`src/rtl/alu_op_sequencer_pkg.sv`:
```
// Purpose  : shared opcodes, ALU function codes and FSM state type for the ALU op sequencer.
// Latency  : n/a (definitions only).
// Backpr.  : n/a.
// Contents : OP_* command opcodes, FUNC_* ALU encodings, state_t, opcode classifier helpers.
package alu_seq_pkg;

  localparam int DATA_W      = 16;
  localparam int SHAMT_DEF_W = 4;

  // Command opcodes; 10..15 are illegal.
  localparam logic [3:0] OP_ADD = 4'd0;
  localparam logic [3:0] OP_SUB = 4'd1;
  localparam logic [3:0] OP_AND = 4'd2;
  localparam logic [3:0] OP_OR  = 4'd3;
  localparam logic [3:0] OP_NOR = 4'd4;
  localparam logic [3:0] OP_XOR = 4'd5;
  localparam logic [3:0] OP_SLL = 4'd6;
  localparam logic [3:0] OP_SRL = 4'd7;
  localparam logic [3:0] OP_EQ  = 4'd8;
  localparam logic [3:0] OP_NE  = 4'd9;

  // ALU function encodings.
  localparam logic [2:0] FUNC_ADD = 3'b000;
  localparam logic [2:0] FUNC_SUB = 3'b001;
  localparam logic [2:0] FUNC_AND = 3'b010;
  localparam logic [2:0] FUNC_OR  = 3'b011;
  localparam logic [2:0] FUNC_NOR = 3'b100;
  localparam logic [2:0] FUNC_XOR = 3'b101;
  localparam logic [2:0] FUNC_SHL = 3'b110;
  localparam logic [2:0] FUNC_SHR = 3'b111;

  typedef enum logic [1:0] {
    S_IDLE  = 2'd0,
    S_EXEC  = 2'd1,
    S_SHIFT = 2'd2,
    S_RESP  = 2'd3
  } state_t;

  function automatic logic op_is_shift(input logic [3:0] op);
    return (op == OP_SLL) || (op == OP_SRL);
  endfunction

  function automatic logic op_is_cmp(input logic [3:0] op);
    return (op == OP_EQ) || (op == OP_NE);
  endfunction

endpackage

```
`src/rtl/alu_op_sequencer_if.sv`:
```
// Purpose  : bundles the command, ALU-drive and response signals of the ALU op sequencer.
// Latency  : n/a (wiring only).
// Backpr.  : cmd_valid/cmd_ready and rsp_valid/rsp_ready handshakes.
// Modports : slave = sequencer (takes commands, drives ALU inputs and responses);
//            master = surrounding logic (issues commands, returns ALU result, consumes responses).
interface alu_op_sequencer_if #(
  parameter int WIDTH   = 16,
  parameter int SHAMT_W = 4
);
  logic               cmd_valid;
  logic               cmd_ready;
  logic [3:0]         cmd_op;
  logic [WIDTH-1:0]   cmd_a;
  logic [WIDTH-1:0]   cmd_b;
  logic [SHAMT_W-1:0] cmd_shamt;

  logic [WIDTH-1:0]   alu_a;
  logic [WIDTH-1:0]   alu_b;
  logic [2:0]         alu_func;
  logic [WIDTH-1:0]   alu_r;
  logic               alu_zf;

  logic               rsp_valid;
  logic               rsp_ready;
  logic [WIDTH-1:0]   rsp_result;
  logic               rsp_zf;
  logic               rsp_err;

  modport slave (
    input  cmd_valid, cmd_op, cmd_a, cmd_b, cmd_shamt, alu_r, alu_zf, rsp_ready,
    output cmd_ready, alu_a, alu_b, alu_func, rsp_valid, rsp_result, rsp_zf, rsp_err
  );

  modport master (
    output cmd_valid, cmd_op, cmd_a, cmd_b, cmd_shamt, alu_r, alu_zf, rsp_ready,
    input  cmd_ready, alu_a, alu_b, alu_func, rsp_valid, rsp_result, rsp_zf, rsp_err
  );
endinterface

```
`src/rtl/alu_op_sequencer.sv`:
```
// Purpose  : turns one command into one or more cycles of an external combinational ALU.
// Latency  : accept->rsp_valid: 1 cycle illegal, 2 cycles single/compare/zero-shift, N+1 for shift by N.
// Backpr.  : no overlap; cmd_ready only in IDLE, response held until rsp_ready.
// Ports    : clk, rst_n (async active-low); bus (alu_op_sequencer_if.slave) carries cmd_*, alu_*, rsp_*.
// Config   : define ALU_SEQ_CMP_EN to support EQ/NE; otherwise opcodes 8/9 decode as illegal.
module alu_op_sequencer
  import alu_seq_pkg::*;
#(
  parameter int WIDTH   = DATA_W,
  parameter int SHAMT_W = SHAMT_DEF_W
) (
  input logic               clk,
  input logic               rst_n,
  alu_op_sequencer_if.slave bus
);

  localparam logic [SHAMT_W-1:0] CNT_ONE = {{(SHAMT_W-1){1'b0}}, 1'b1};

  state_t             state;
  logic [3:0]         op_q;
  logic [SHAMT_W-1:0] cnt_q;
  logic [WIDTH-1:0]   alu_a_q;   // doubles as the shift accumulator
  logic [WIDTH-1:0]   alu_b_q;
  logic [2:0]         alu_func_q;
  logic               rsp_valid_q;
  logic [WIDTH-1:0]   rsp_result_q;
  logic               rsp_zf_q;
  logic               rsp_err_q;

  logic               op_legal;
  logic [WIDTH-1:0]   exec_result;

  always_comb begin
    op_legal = (bus.cmd_op <= OP_XOR) || op_is_shift(bus.cmd_op);
`ifdef ALU_SEQ_CMP_EN
    op_legal = op_legal || op_is_cmp(bus.cmd_op);
`endif
  end

  // Result captured at the end of the single EXEC cycle. A zero-amount shift
  // returns A unchanged, which is still held in alu_a_q.
  always_comb begin
    exec_result = bus.alu_r;
    if (op_is_shift(op_q)) begin
      exec_result = alu_a_q;
    end
`ifdef ALU_SEQ_CMP_EN
    else if (op_q == OP_EQ) begin
      exec_result = {{(WIDTH-1){1'b0}}, bus.alu_zf};
    end else if (op_q == OP_NE) begin
      exec_result = {{(WIDTH-1){1'b0}}, ~bus.alu_zf};
    end
`endif
  end

  always_ff @(posedge clk or negedge rst_n) begin
    if (!rst_n) begin
      state        <= S_IDLE;
      op_q         <= '0;
      cnt_q        <= '0;
      alu_a_q      <= '0;
      alu_b_q      <= '0;
      alu_func_q   <= FUNC_ADD;
      rsp_valid_q  <= 1'b0;
      rsp_result_q <= '0;
      rsp_zf_q     <= 1'b0;
      rsp_err_q    <= 1'b0;
    end else begin
      case (state)
        S_IDLE: begin
          if (bus.cmd_valid) begin
            op_q  <= bus.cmd_op;
            cnt_q <= bus.cmd_shamt;
            if (!op_legal) begin
              // No ALU cycle: respond straight away with the error result.
              state        <= S_RESP;
              rsp_valid_q  <= 1'b1;
              rsp_result_q <= '0;
              rsp_zf_q     <= 1'b1;
              rsp_err_q    <= 1'b1;
            end else if (op_is_shift(bus.cmd_op) && (bus.cmd_shamt != '0)) begin
              state      <= S_SHIFT;
              alu_a_q    <= bus.cmd_a;
              alu_b_q    <= '0;
              alu_func_q <= (bus.cmd_op == OP_SLL) ? FUNC_SHL : FUNC_SHR;
            end else begin
              state   <= S_EXEC;
              alu_a_q <= bus.cmd_a;
              if (op_is_shift(bus.cmd_op)) begin
                alu_b_q    <= '0;
                alu_func_q <= FUNC_ADD;
              end else if (op_is_cmp(bus.cmd_op)) begin
                alu_b_q    <= bus.cmd_b;
                alu_func_q <= FUNC_SUB;
              end else begin
                alu_b_q    <= bus.cmd_b;
                alu_func_q <= bus.cmd_op[2:0];
              end
            end
          end
        end

        S_EXEC: begin
          state        <= S_RESP;
          rsp_valid_q  <= 1'b1;
          rsp_result_q <= exec_result;
          rsp_zf_q     <= (exec_result == '0);
          rsp_err_q    <= 1'b0;
          alu_a_q      <= '0;
          alu_b_q      <= '0;
          alu_func_q   <= FUNC_ADD;
        end

        S_SHIFT: begin
          cnt_q <= cnt_q - CNT_ONE;
          if (cnt_q == CNT_ONE) begin
            state        <= S_RESP;
            rsp_valid_q  <= 1'b1;
            rsp_result_q <= bus.alu_r;
            rsp_zf_q     <= (bus.alu_r == '0);
            rsp_err_q    <= 1'b0;
            alu_a_q      <= '0;
            alu_func_q   <= FUNC_ADD;
          end else begin
            alu_a_q <= bus.alu_r;
          end
        end

        S_RESP: begin
          if (bus.rsp_ready) begin
            state       <= S_IDLE;
            rsp_valid_q <= 1'b0;
          end
        end

        default: state <= S_IDLE;
      endcase
    end
  end

  assign bus.cmd_ready  = (state == S_IDLE);
  assign bus.alu_a      = alu_a_q;
  assign bus.alu_b      = alu_b_q;
  assign bus.alu_func   = alu_func_q;
  assign bus.rsp_valid  = rsp_valid_q;
  assign bus.rsp_result = rsp_result_q;
  assign bus.rsp_zf     = rsp_zf_q;
  assign bus.rsp_err    = rsp_err_q;

endmodule

```
`src/flat_wrapper.sv`:
```
// flat-port wrapper written by rule: the top's interface ports become plain ports
module alu_op_sequencer_flat import alu_seq_pkg::*;
#(
  parameter int WIDTH   = DATA_W,
  parameter int SHAMT_W = SHAMT_DEF_W
)
  (clk, rst_n, bus_cmd_valid, bus_cmd_op, bus_cmd_a, bus_cmd_b, bus_cmd_shamt, bus_alu_r, bus_alu_zf, bus_rsp_ready, bus_cmd_ready, bus_alu_a, bus_alu_b, bus_alu_func, bus_rsp_valid, bus_rsp_result, bus_rsp_zf, bus_rsp_err);
  alu_op_sequencer_if #(.WIDTH(WIDTH), .SHAMT_W(SHAMT_W)) bus_i ();
  input logic clk;
  input logic rst_n;
  input wire logic [$bits(bus_i.cmd_valid)-1:0] bus_cmd_valid;
  input wire logic [$bits(bus_i.cmd_op)-1:0] bus_cmd_op;
  input wire logic [$bits(bus_i.cmd_a)-1:0] bus_cmd_a;
  input wire logic [$bits(bus_i.cmd_b)-1:0] bus_cmd_b;
  input wire logic [$bits(bus_i.cmd_shamt)-1:0] bus_cmd_shamt;
  input wire logic [$bits(bus_i.alu_r)-1:0] bus_alu_r;
  input wire logic [$bits(bus_i.alu_zf)-1:0] bus_alu_zf;
  input wire logic [$bits(bus_i.rsp_ready)-1:0] bus_rsp_ready;
  output wire logic [$bits(bus_i.cmd_ready)-1:0] bus_cmd_ready;
  output wire logic [$bits(bus_i.alu_a)-1:0] bus_alu_a;
  output wire logic [$bits(bus_i.alu_b)-1:0] bus_alu_b;
  output wire logic [$bits(bus_i.alu_func)-1:0] bus_alu_func;
  output wire logic [$bits(bus_i.rsp_valid)-1:0] bus_rsp_valid;
  output wire logic [$bits(bus_i.rsp_result)-1:0] bus_rsp_result;
  output wire logic [$bits(bus_i.rsp_zf)-1:0] bus_rsp_zf;
  output wire logic [$bits(bus_i.rsp_err)-1:0] bus_rsp_err;
  assign bus_i.cmd_valid = bus_cmd_valid;
  assign bus_i.cmd_op = bus_cmd_op;
  assign bus_i.cmd_a = bus_cmd_a;
  assign bus_i.cmd_b = bus_cmd_b;
  assign bus_i.cmd_shamt = bus_cmd_shamt;
  assign bus_i.alu_r = bus_alu_r;
  assign bus_i.alu_zf = bus_alu_zf;
  assign bus_i.rsp_ready = bus_rsp_ready;
  assign bus_cmd_ready = bus_i.cmd_ready;
  assign bus_alu_a = bus_i.alu_a;
  assign bus_alu_b = bus_i.alu_b;
  assign bus_alu_func = bus_i.alu_func;
  assign bus_rsp_valid = bus_i.rsp_valid;
  assign bus_rsp_result = bus_i.rsp_result;
  assign bus_rsp_zf = bus_i.rsp_zf;
  assign bus_rsp_err = bus_i.rsp_err;
  alu_op_sequencer #(.WIDTH(WIDTH), .SHAMT_W(SHAMT_W)) u_core (.clk(clk), .rst_n(rst_n), .bus(bus_i));
endmodule
```
`config.mk`:
```
export PLATFORM = asap7
export DESIGN_NAME = alu_op_sequencer_flat
export DESIGN_NICKNAME = d
export VERILOG_FILES = /design/src/rtl/alu_op_sequencer_pkg.sv /design/src/rtl/alu_op_sequencer_if.sv /design/src/rtl/alu_op_sequencer.sv /design/src/flat_wrapper.sv
export SDC_FILE = /design/constraint.sdc
export NUM_CORES = 1
export LEC_CHECK = 0
export ABC_AREA = 1
export BUFFER_PORTS_ARGS = -buffer_cell BUFx2_ASAP7_75t_R
export CORE_MARGIN = 0.75
export CORE_UTILIZATION = 54
export CORNER = WC
export DETAILED_ROUTE_END_ITERATION = 16
export PLACE_DENSITY = 0.82
export SLEW_MARGIN = 20
export SYNTH_ARGS = -nofsm -noshare
export SYNTH_HDL_FRONTEND = slang
export SYNTH_SLANG_ARGS = --single-unit
export TNS_END_PERCENT = 5
```
`constraint.sdc`:
```
# times in ps, capacitances in fF
create_clock -name clk -period 580 [get_ports clk]
set_clock_uncertainty 15 [all_clocks]
set_input_delay 29 -clock clk [delete_from_list [all_inputs] [get_ports clk]]
set_output_delay 29 -clock clk [all_outputs]
set_load 1 [all_outputs]
```
Word-level counts from Yosys, hierarchy flattened
Index checks and enable logic that the tools add are counted.
Word-level totals
  flip-flop bits (word level): 64
  output and inout bits: 55
  memories: 0
  latch bits: 0
  memory bits (writable): 0
  bits of input ports: 61
  word-level logic and storage cells: 86
  memory bits (read-only): 0
Cells by class
  add/sub/neg operators: 1
  eq/ne operators: 15
  div/mod/pow operators: 0
  bitwise logic cells: 0
  reduce and logical (&&, ||, !) cells: 20
  shift-type cells: 0
  magnitude comparators: 1
  multipliers: 0
  mux-type cells: 39
Operator list (count)
  $mux 16: 11
  $pmux 16 s3: 2
  $logic_not 16->1: 2
  $pmux 16 s2: 1
  $mux 3: 6
  $eq 4x3->1 const B: 4
  $reduce_and 4->1: 3
  $mux 2: 5
  $pmux 3 s3: 1
  $reduce_and 3->1: 3
  $eq 4x4->1 const B: 2
  $pmux 2 s4: 1
  $pmux 4 s2: 1
  $mux 1: 7
  $ne 2x2->1 const B: 3
  $pmux 1 s3: 2
  $eq 2x2->1 const B: 2
  $eq 4x1->1 const B: 1
  $le 4x3->1 const B: 1
  $logic_or 1x1->1: 4
  $mux 4: 1
  $ne 2x1->1 const B: 2
  $pmux 1 s4: 1
  $reduce_and 2->1: 2
  7 further kinds: 8

Longest topological paths before layout
Gate-level depths: netlist of the first run.
  word-level depth: 8
  depth in mapped cells: 10
  depth with buffers taken out: 9

Worst setup path before layout of the first run
OpenSTA, ideal clock, no wires.
  kind: reg-to-reg
  start point: register u_core.cnt_q[1]
  end point: register u_core.rsp_result_q[10] (netlist: u_core.bus.rsp_result[10])
  buffers on the path: 2
  library setup time: 33.9 ps
  data required time: 531.1 ps
  stages on the path, launching flop included: 10
  arrival time: 372.9 ps
  period minus slack after synthesis: 421.7 ps
  slack: 158.3 ps
  cells stage by stage: DFFASRHQNx1 > INVx2 > NOR2x2 > AND3x4 > AO21x2 > NAND2x2 > BUFx6f > BUFx12f > AND2x4 > AO21x2
Between the ends
  cells in the longest elaborated chain, start to end: 3
Ends and longest elaborated chain
  start: declaration: RTL line alu_op_sequencer.sv:21  | logic [SHAMT_W-1:0] cnt_q;
  start signal: assignment: RTL line alu_op_sequencer.sv:73  | cnt_q <= bus.cmd_shamt;
  start signal: assignment: RTL line alu_op_sequencer.sv:115  | cnt_q <= cnt_q - CNT_ONE;
  $eq 4x1->1: RTL line alu_op_sequencer.sv:116  | if (cnt_q == CNT_ONE) begin
  $ne 2x1->1 (no line)
  $reduce_and 4->1 (no line)
  end signal: assignment: RTL line alu_op_sequencer.sv:106  | rsp_result_q <= exec_result;
  end signal: assignment: RTL line alu_op_sequencer.sv:119  | rsp_result_q <= bus.alu_r;
  end: declaration: RTL line alu_op_sequencer.sv:26  | logic [WIDTH-1:0] rsp_result_q;
No other way between the ends.
A chain may end at the register's enable or synchronous reset.

Final worst setup path of the first run
  start point: register u_core.state[0]
  end point: register u_core.alu_a_q[6] (netlist: u_core.bus.alu_a[6])
Between the ends
  cells in the longest elaborated chain, start to end: 3
  elaborated cells on any way between the ends: 8
  classes of those cells: eq/ne: 4; mux: 1; reduce/logical: 3
Ends and longest elaborated chain
  start: declaration: RTL line alu_op_sequencer.sv:19  | state_t state;
  start signal: assignment: RTL line alu_op_sequencer.sv:58  | state <= S_IDLE;
  start signal: assignment: RTL line alu_op_sequencer.sv:76  | state <= S_RESP;
  start signal: assignment: RTL line alu_op_sequencer.sv:82  | state <= S_SHIFT;
  $eq 2x1->1, or another cell as far along: RTL line alu_op_sequencer.sv:69  | case (state)
  $reduce_bool 3->1 (no line), or another cell as far along
  $reduce_and 3->1 (no line)
  end signal: assignment: RTL line alu_op_sequencer.sv:83  | alu_a_q <= bus.cmd_a;
  end signal: assignment: RTL line alu_op_sequencer.sv:88  | alu_a_q <= bus.cmd_a;
  end signal: assignment: RTL line alu_op_sequencer.sv:125  | alu_a_q <= bus.alu_r;
  end: declaration: RTL line alu_op_sequencer.sv:22  | logic [WIDTH-1:0] alu_a_q;
Parallel ways exist; a longest one is shown, timed or not.

==> results of run 1 <==
logic make-up (layout without fill, tap and decap cells):
logic type             Yosys count  in the layout  synth area share [%]
DFF                             63             63                  43.8
other                            1             63                0.0802
and+or+nand+nor                 95             95                  17.7
buffers and inverters           98            358                  10.5
AOI/OAI and AO/OA              139            139                  28.0
synthesized netlist by cell type (2+ instances only):
cell type    count  area (um2)
INVx1           74        3.24
DFFASRHQNx1     63        23.9
AO21x1          50        4.37
OAI21x1         40        4.67
AO22x1          31        4.07
AND3x1          21        1.84
NOR2x1          20        1.75
AND2x2          13        1.14
NAND2x1          9       0.787
AND2x4           8        1.17
AO21x2           8       0.816
BUFx3            6       0.525
BUFx2            5       0.365
INVx2            5       0.292
NAND2x2          5       0.729
OR3x1            5       0.437
AOI22x1          4       0.583
BUFx6f           4       0.583
OR4x1            4       0.408
NOR2x2           3       0.437
AND3x4           2       0.408
AND5x1           2       0.233
AO221x1          2       0.292
AOI21x1          2       0.233
BUFx12f          2       0.525
OR2x2            2       0.175
routing by layer:
metal | GRT usage [%] | vias up | wire length (um)
M7 | 0 | - | 0
M4 | 3.75 | 74 | 175
M6 | 0 | 0 | 0
M1 | - | 1886 | -
M3 | 25.3 | 413 | 721
M2 | 27.7 | 2554 | 438
M5 | 3.73 | 0 | 50
critical path, delay by kind of cell (launching register included):
family | cells | cell delay [ps]
AO/OA/AOI/OAI | 2 | 81
buffers and inverters | 4 | 181
AND/OR/NAND/NOR | 2 | 87
flip-flops | 1 | 155
path summary, 6_finish.rpt:
path | to | from
worst max-delay path | u_core.bus.alu_a[6]$_DFFE_PN0P_ | u_core.state[0]$_DFFE_PN0P_
worst min-delay path | u_core.bus.rsp_result[12]$_DFFE_PN0P_ | bus_alu_r[12]
worst max register to register | u_core.bus.alu_a[6]$_DFFE_PN0P_ | u_core.state[0]$_DFFE_PN0P_
worst min register to register | u_core.cnt_q[3]$_DFFE_PN0P_ | u_core.cnt_q[3]$_DFFE_PN0P_
max in group asynchronous | u_core.cnt_q[0]$_DFFE_PN0P_ | rst_n
min in group asynchronous | u_core.bus.alu_b[8]$_DFFE_PN0P_ | rst_n
sequential cells by signal (all words and copies together) (netlist names):
signal                 flops
u_core.bus.alu_a          16
u_core.bus.alu_b          16
u_core.bus.rsp_result     16
u_core.cnt_q               4
u_core.bus.alu_func        3
u_core.op_q                3
u_core.state               2
u_core.bus.rsp_err         1
u_core.bus.rsp_valid       1
u_core.bus.rsp_zf          1
layout make-up:
class	count	share of cell area, %
tie cells	63	3.54
inverters	80	4.62
clock inverters	7	0.898
flip-flops and latches	63	30.7
repair buffers	262	24.7
clock buffers	9	0.842
well taps	74	2.77
multi-input cells	234	32.0
power by group:
group	internal (mW)	switching, mW	total (mW)	leakage [nW]
combinational	0.166	0.176	0.343	599
sequential	0.155	0.0307	0.186	140
clock	0.0185	0.0436	0.0622	20.5
total	0.340	0.251	0.592	760
==> results.cfg, run 1 <==
[synthesis]
avgSynthCellArea_um2 = 0.138
ys.flop_type = DFFASRHQNx1
seq_area_frac_synth_pct = 43.8
synth_area_um2 = 54.6
yosys_warnings = 1
async_flop_share_pct = 100
synth_cell_types = 32
netlist_instances = 396
ys_ff_latch = 63

[die]
fp.dieH_um = 11.6
rows = 37
start_util_pct = 54.4
fp.dieArea_um2 = 133
pin_count = 116
core_region_area_um2 = 100
die-width_um = 11.6

[power_and_ir_drop]
ir_worst_vdd_uv = 3170
total_power_mw = 0.592
leakage_nw = 760
p_per_area_mw_per_mm2 = 7600

[worst_setup_path]
r2r_cells = 8
slowest_delay_ps = 155
path_cells = INVx1 > NOR2x2 > INVx2 > NOR2x1 > BUFx2 > AO22x1 > AO21x1 > BUFx2
cp_max_fo = 18
crit_path_start_kind = flop
path_class = flop to flop
crit_arrival_ps = 609
cp.required_ps = 636
reg2reg_slack_ps = 28
crit_slowest_cell = DFFASRHQNx1
crit_path_end_kind = flop
crit_top_cell = BUFx2

[clocking]
cts.clk_slew.worst_paths_ps = 58
cts.sinks = 63
clk_latency_ps = 101
ctsHtreeMaxLevel = 3
cts_tree = built
clk_path_buf_depth = 2
root_buffer = BUFx2
cts_setup_buffers = 0
cts_buffers = 9
hold_buffers = 130

[route]
drtPass1Iterations = 4
drcViolationCount = 0
num_vias = 4927
viasPerCell = 6.22
antenna_left = 0
first_iter_violations = 116
wl_per_cell_um = 1.75
wl_um = 1390

[run_status]
status = finished clean

[place]
gp_congestion = 0.523
portBuffers = 114
dpl_cell_area_um2 = 66.0
hpwlAfterDp_um = 865
dp_cells = 633
dp_slack_ps = 76.8

[sta]
hold_viol_final = 0
drv_slew = 0
rsz0062_at_grt = false
slew_headroom_pct = 40.2
max_freq_mhz = 1810
fin_crit_ps = 552
fin_setup_tns_ps = 0
setup_viol = 0
timing.final.ws_setup_ps = 27.6
finalCritPeriodShare_pct = 95.2
worst_pin_slew_ps = 192
fin_hold_ws_ps = 5.03

[grt]
grt_pass1_wl_um = 2150
grtUsageTotal_pct = 12.3
grt_max_degree = 52
overflow = 0
grt_pass1_vias = 4669

[min_path]
hold_path_class = input port to flop
hold_depth = 4

[finish]
mostFrequentLayoutCell = BUFx2
finish.utilization_pct = 77.6
multi_input_area_um2 = 24.9
regArea_um2 = 23.9
finalNonFillerCells = 792
final_cell_mix = BUFx2, INVx1, DFFASRHQNx1, TIEHIx1, AO21x1
layout.nets = 774
design_area_um2 = 77.9
drive_gt1_share_pct = 45.4
nFillCells = 465
num_antenna_cells = 0
area_growth_syn_to_layout_pct = 42.8

[job]
drv_cap = 0
Power figures use the tool's default switching activity.
==> run 2: changes to the inputs <==
Settings changed: HOLD_SLACK_MARGIN set to 10.0.
==> run 2 against run 1 <==
Non-clock buffer count is 29 higher. Critical path type unchanged. Clock-buffer cell count stayed put. Flip-flop and latch count stayed put. Maximum frequency hardly changed. Highest routed layer unchanged. First-iteration DRC count is 6.0% lower. Critical path depth stayed put.
==> results.cfg, run 2 (synthesized netlist as in run 1, its figures left out) <==
[worst_setup_path]
cp.required_ps = 635
crit_top_cell = BUFx2
crit_path_end_kind = flop
crit_path_start_kind = flop
reg2reg_slack_ps = 27
reg2reg_from = u_core.state[0]$_DFFE_PN0P_
cp_max_fo = 18
cp.depth = 8
crit_buf_inv = 4
slowest_delay_ps = 155
path_class = flop to flop
crit_slowest_cell = DFFASRHQNx1
r2r-end = u_core.bus.alu_a[6]$_DFFE_PN0P_
path_cells = INVx1 > NOR2x2 > INVx2 > NOR2x1 > BUFx2 > AO22x1 > AO21x1 > BUFx2
crit_family = buffers and inverters
crit_arrival_ps = 608
r2r_cells = 8

[min_path]
holdPathEnd = u_core.bus.alu_a[5]$_DFFE_PN0P_
hold_path.startpoint = bus_cmd_a[5]
hold_depth = 5
hold_path_class = input port to flop

[finish]
drive_gt1_share_pct = 47.5
num_antenna_cells = 0
mostFrequentLayoutCell = BUFx2
finalNonFillerCells = 821
layout.nets = 803
final_cell_mix = BUFx2, INVx1, DFFASRHQNx1, TIEHIx1, AO21x1
finish.utilization_pct = 79.7
area_growth_syn_to_layout_pct = 46.7

[clocking]
clk_path_buf_depth = 2
cts_tree = built
cts.sinks = 63
cts_buffers = 9
cts.clk_slew.worst_paths_ps = 58
root_buffer = BUFx2
clk_latency_ps = 102
ctsHtreeMaxLevel = 3

[sta]
finalCritPeriodShare_pct = 95.3
fin_setup_tns_ps = 0
hold_viol_final = 0
slew_headroom_pct = 39.9
worst_pin_slew_ps = 192
max_freq_mhz = 1810
setup_viol = 0
drv_slew = 0
fin_crit_ps = 553
rsz0062_at_grt = false
fin_hold_ws_ps = 15.4

[grt]
overflow = 0
grtUsageTotal_pct = 12.7
grt_pass1_vias = 4772
grt_max_degree = 52
grt_pass1_wl_um = 2200

[route]
num_vias = 5194
drtPass1Iterations = 4
viasPerCell = 6.33
wl_per_cell_um = 1.78
wl_um = 1470
drcViolationCount = 0
antenna_left = 0
first_iter_violations = 109

[die]
fp.dieH_um = 11.6
fp.dieArea_um2 = 133
rows = 37
core_region_area_um2 = 100
die-width_um = 11.6
pin_count = 116
start_util_pct = 54.4

[power_and_ir_drop]
leakage_nw = 803
ir_worst_vdd_uv = 3280
p_per_area_mw_per_mm2 = 7550

[job]
drv_cap = 0

[place]
gp_congestion = 0.523
portBuffers = 114
dp_cells = 633
hpwlAfterDp_um = 865

[run_status]
status = finished clean
-- run 2: cell types whose count changed in the layout (fill, tap and decap cells not counted) --
cell   delta
BUFx2    +29
-- run 2: timing repair --
item | in CTS | in global routing
endpoints found under the hold margin | 114 | 33
setup buffers | 0 | 0
setup endpoints to repair | 0 | 0
hold buffers | 131 | 41
-- run 2: worst reg2reg max path, stage delays in order, from the launching register on --
cell,delay (ps)
DFFASRHQNx1,155
INVx1,48
NOR2x2,55
INVx2,46
NOR2x1,33
BUFx2,62
AO22x1,59
AO21x1,25
BUFx2,27
-- run 2: worst max-delay path by stage --
stage | from | end | slack (ps)
after CTS | u_core.state[0]$_DFFE_PN0P_ | u_core.bus.alu_a[6]$_DFFE_PN0P_ | 32
after global routing | u_core.state[0]$_DFFE_PN0P_ | u_core.bus.alu_a[15]$_DFFE_PN0P_ | 4
after floorplan | u_core.cnt_q[1]$_DFFE_PN0P_ | u_core.bus.rsp_result[10]$_DFFE_PN0P_ | 158
final | u_core.state[0]$_DFFE_PN0P_ | u_core.bus.alu_a[6]$_DFFE_PN0P_ | 27
after detailed placement | u_core.state[0]$_DFFE_PN0P_ | u_core.bus.alu_a[12]$_DFFE_PN0P_ | 77
after global placement | u_core.state[0]$_DFFE_PN0P_ | u_core.bus.alu_a[8]$_DFFE_PN0P_ | 82
-- run 2: metal layers --
metal  track usage (%)  up-vias  wire length [um]
M7                   0        -                 0
M2                27.6     2700               453
M6                   0        0                 0
M4                3.75       74               190
M3                26.6      476               768
M5                3.86        0                53
M1                   -     1944                 -
-- run 2: area by class of cell --
cell class	count	area (um2)
Fill cell	449	20.3
Tie cell	63	2.76
Multi-Input combinational cell	234	24.9
Inverter	80	3.60
Tap cell	74	2.16
Sequential cell	63	23.9
Clock buffer	9	0.656
Timing Repair Buffer	291	21.3
Clock inverter	7	0.700
-- run 2: stage by stage --
stage                     power [mW]  setup slack [ps]  instance area [um2]
after CTS                      0.590              32.3                 77.0
after detailed placement       0.492              76.8                 66.0
after global routing           0.625              3.67                 80.0
after global placement         0.487              82.0                 66.0
after floorplan                0.439               158                 57.3
final                          0.604              27.3                 80.0
-- run 2: power breakdown --
| group | switching, mW | leakage (nW) | internal, mW |
|---|---|---|---|
| Sequential | 0.0309 | 140 | 0.155 |
| Clock | 0.0433 | 20.5 | 0.0185 |
| Combinational | 0.182 | 642 | 0.173 |
| Total | 0.256 | 803 | 0.347 |
==> run 3: changes to the inputs <==
Settings changed: ABC_AREA 1 to not set, CORE_UTILIZATION 54 to 53.
==> run 3 against run 2 <==
Global-route usage increased by 1.3 points. Largest power group unchanged. Largest cell class is now sequential cells. Register-to-register slack better by 13 ps. Die area shrank 5.3%. Critical path type unchanged. Critical endpoint is now u_core.bus.alu_func[0]$_DFFE_PN0P_. Critical path depth shrank 2. Synthesized area fell by 7.8%. Routed wire length grew 2.8%. Utilization increased by 2.7 points. Synthesized cell count is 12% lower. Setup slack improved by 13 ps.
==> results.cfg, run 3 <==
[die]
pin_count = 116
core_region_area_um2 = 91.9
fp.dieArea_um2 = 126
die-width_um = 11.2
fp.dieH_um = 11.2
rows = 35
start_util_pct = 54.7

[grt]
grt_pass1_wl_um = 2210
grtUsageTotal_pct = 13.9
grt_max_degree = 48
overflow = 0
grt_pass1_vias = 4656

[clocking]
cts.sinks = 63
cts.clk_slew.worst_paths_ps = 53
ctsHtreeMaxLevel = 3
clk_latency_ps = 96
clk_path_buf_depth = 2
root_buffer = BUFx2
cts_setup_buffers = 0
cts_buffers = 9
cts_tree = built

[finish]
regArea_um2 = 23.9
layout.nets = 745
multi_input_area_um2 = 20.8
area_growth_syn_to_layout_pct = 50.6
mostFrequentLayoutCell = BUFx2
num_antenna_cells = 0
finish.utilization_pct = 82.5
final_cell_mix = BUFx2, INVx1, DFFASRHQNx1, TIEHIx1, AO21x1
drive_gt1_share_pct = 50.5
nFillCells = 363

[run_status]
status = finished clean

[synthesis]
synth_common_cells = INVx1, DFFASRHQNx1, AO21x1
seq_area_frac_synth_pct = 47.5
yosys_warnings = 1
yosysTopAreaCellShare_pct = 47.5
ys_ff_latch = 63
avgSynthCellArea_um2 = 0.144
synth_area_um2 = 50.3
synth_top_area_cell = DFFASRHQNx1
ys.flop_type = DFFASRHQNx1
yosysMostFrequentCell = INVx1
netlist_instances = 349
async_flop_share_pct = 100
synth_area_leaders = DFFASRHQNx1, INVx1, AO221x1
synth_cell_types = 31

[sta]
setup_viol = 0
fin_crit_ps = 539
hold_viol_final = 0
rsz0062_at_grt = false
slew_headroom_pct = 38.8
fin_setup_tns_ps = 0
max_freq_mhz = 1850
fin_hold_ws_ps = 15.0
timing.final.ws_setup_ps = 40.7
worst_pin_slew_ps = 196
drv_slew = 0
finalCritPeriodShare_pct = 93.0

[worst_setup_path]
slowest_delay_ps = 154
crit_path_end_kind = flop
crit_slowest_cell = DFFASRHQNx1
crit_arrival_ps = 592
path_cells = BUFx2 > AND3x1 > AND2x2 > OA21x2 > AO22x1 > BUFx2
crit_family = simple AND/OR/NAND/NOR gates
crit_buf_inv = 2
cp_max_fo = 15
cp.required_ps = 632
path_class = flop to flop
crit_top_cell = BUFx2
crit_path_start_kind = flop

[route]
drcViolationCount = 0
wl_um = 1510
wl_per_cell_um = 1.98
antenna_left = 0
first_iter_violations = 169
drtPass1Iterations = 4
viasPerCell = 6.86
num_vias = 5210

[job]
drv_cap = 0

[place]
portBuffers = 114
gp_congestion = 0.590
dp_slack_ps = 74.9
hpwlAfterDp_um = 851

[power_and_ir_drop]
leakage_nw = 713
ir_worst_vdd_uv = 3670
p_per_area_mw_per_mm2 = 8520

[min_path]
hold_path_class = input port to flop
-- run 3: cell count changes in the layout (fill, tap and decap cells not counted), sizes merged, moves of 16 or more --
| cell | previous run | this run |
|---|---|---|
| NOR2 | 23 | 7 |
| AO221 | 2 | 20 |
| AO21 | 58 | 31 |
| AND3 | 23 | 5 |
| OAI21 | 40 | 2 |
| OA21 | 1 | 19 |
| AOI21 | 2 | 20 |
-- run 3: per-layer routing --
metal  wire length, um  vias up  part of all wire, %  global-route usage [%]
M1                   -     1839                    -                       -
M4                 213      113                   14                    3.62
M2                 421     2663                   28                    29.7
M5                  77        0                  5.1                    4.63
M3                 793      595                   53                    30.0
M7                   0        -                    0                       0
M6                   0        0                    0                       0
-- run 3: cell families (layout without fill, tap and decap cells) --
| logic type | after synthesis | after routing | synth area share [%] |
|---|---|---|---|
| flops | 63 | 63 | 47.5 |
| simple gates | 43 | 43 | 8.44 |
| compound gates | 136 | 136 | 32.9 |
| other cells | 1 | 63 | 0.0870 |
| buf+inv | 106 | 384 | 11.1 |
-- run 3: worst reg2reg max path: stages, from the launching register on --
cell and delay [ps]:
DFFASRHQNx1 154, BUFx2 69, AND3x1 77, AND2x2 85, OA21x2 51, AO22x1 33
BUFx2 27
-- run 3: area by class of cell --
cell class	count	area share, %
Clock buffer	15	2.19
Clock inverter	1	0.0962
Inverter	81	4.68
Multi-Input combinational cell	179	27.4
Sequential cell	63	31.5
Tap cell	70	2.69
Tie cell	63	3.64
Timing Repair Buffer	287	27.8
-- run 3: what timing repair did --
item,in CTS,in global routing
setup endpoints to repair,0,0
hold endpoints to repair,109,47
hold buffers,121,42
-- run 3: per-stage QoR --
step                      total power [mW]  cells  area, um2
after floorplan                      0.437    411       53.0
after global placement               0.504    580       62.1
after detailed placement             0.508    580       62.1
after CTS                            0.623    717       72.7
after global routing                 0.665    759       75.7
final                                0.645    759       75.7
-- run 3: worst paths after layout --
check                                              startpoint                                 end  slack (ps)  cells past startpoint
setup reg to reg                  u_core.state[1]$_DFFE_PN0P_  u_core.bus.alu_func[0]$_DFFE_PN0P_          41                      6
setup / recovery                  u_core.state[1]$_DFFE_PN0P_  u_core.bus.alu_func[0]$_DFFE_PN0P_          41                      6
min in group asynchronous                               rst_n    u_core.bus.rsp_valid$_DFFE_PN0P_          25                      6
hold / removal                                  bus_cmd_op[3]          u_core.op_q[3]$_DFFE_PN0P_          15                      4
hold reg to reg            u_core.bus.alu_func[2]$_DFFE_PN0P_  u_core.bus.alu_func[2]$_DFFE_PN0P_          89                      2
max in group asynchronous                               rst_n    u_core.bus.alu_a[13]$_DFFE_PN0P_         461                      6
-- run 3: where the power goes --
part | switching (mW) | internal [mW] | total, mW
combinational | 0.178 | 0.193 | 0.371
sequential | 0.0276 | 0.171 | 0.199
clock | 0.0360 | 0.0388 | 0.0749
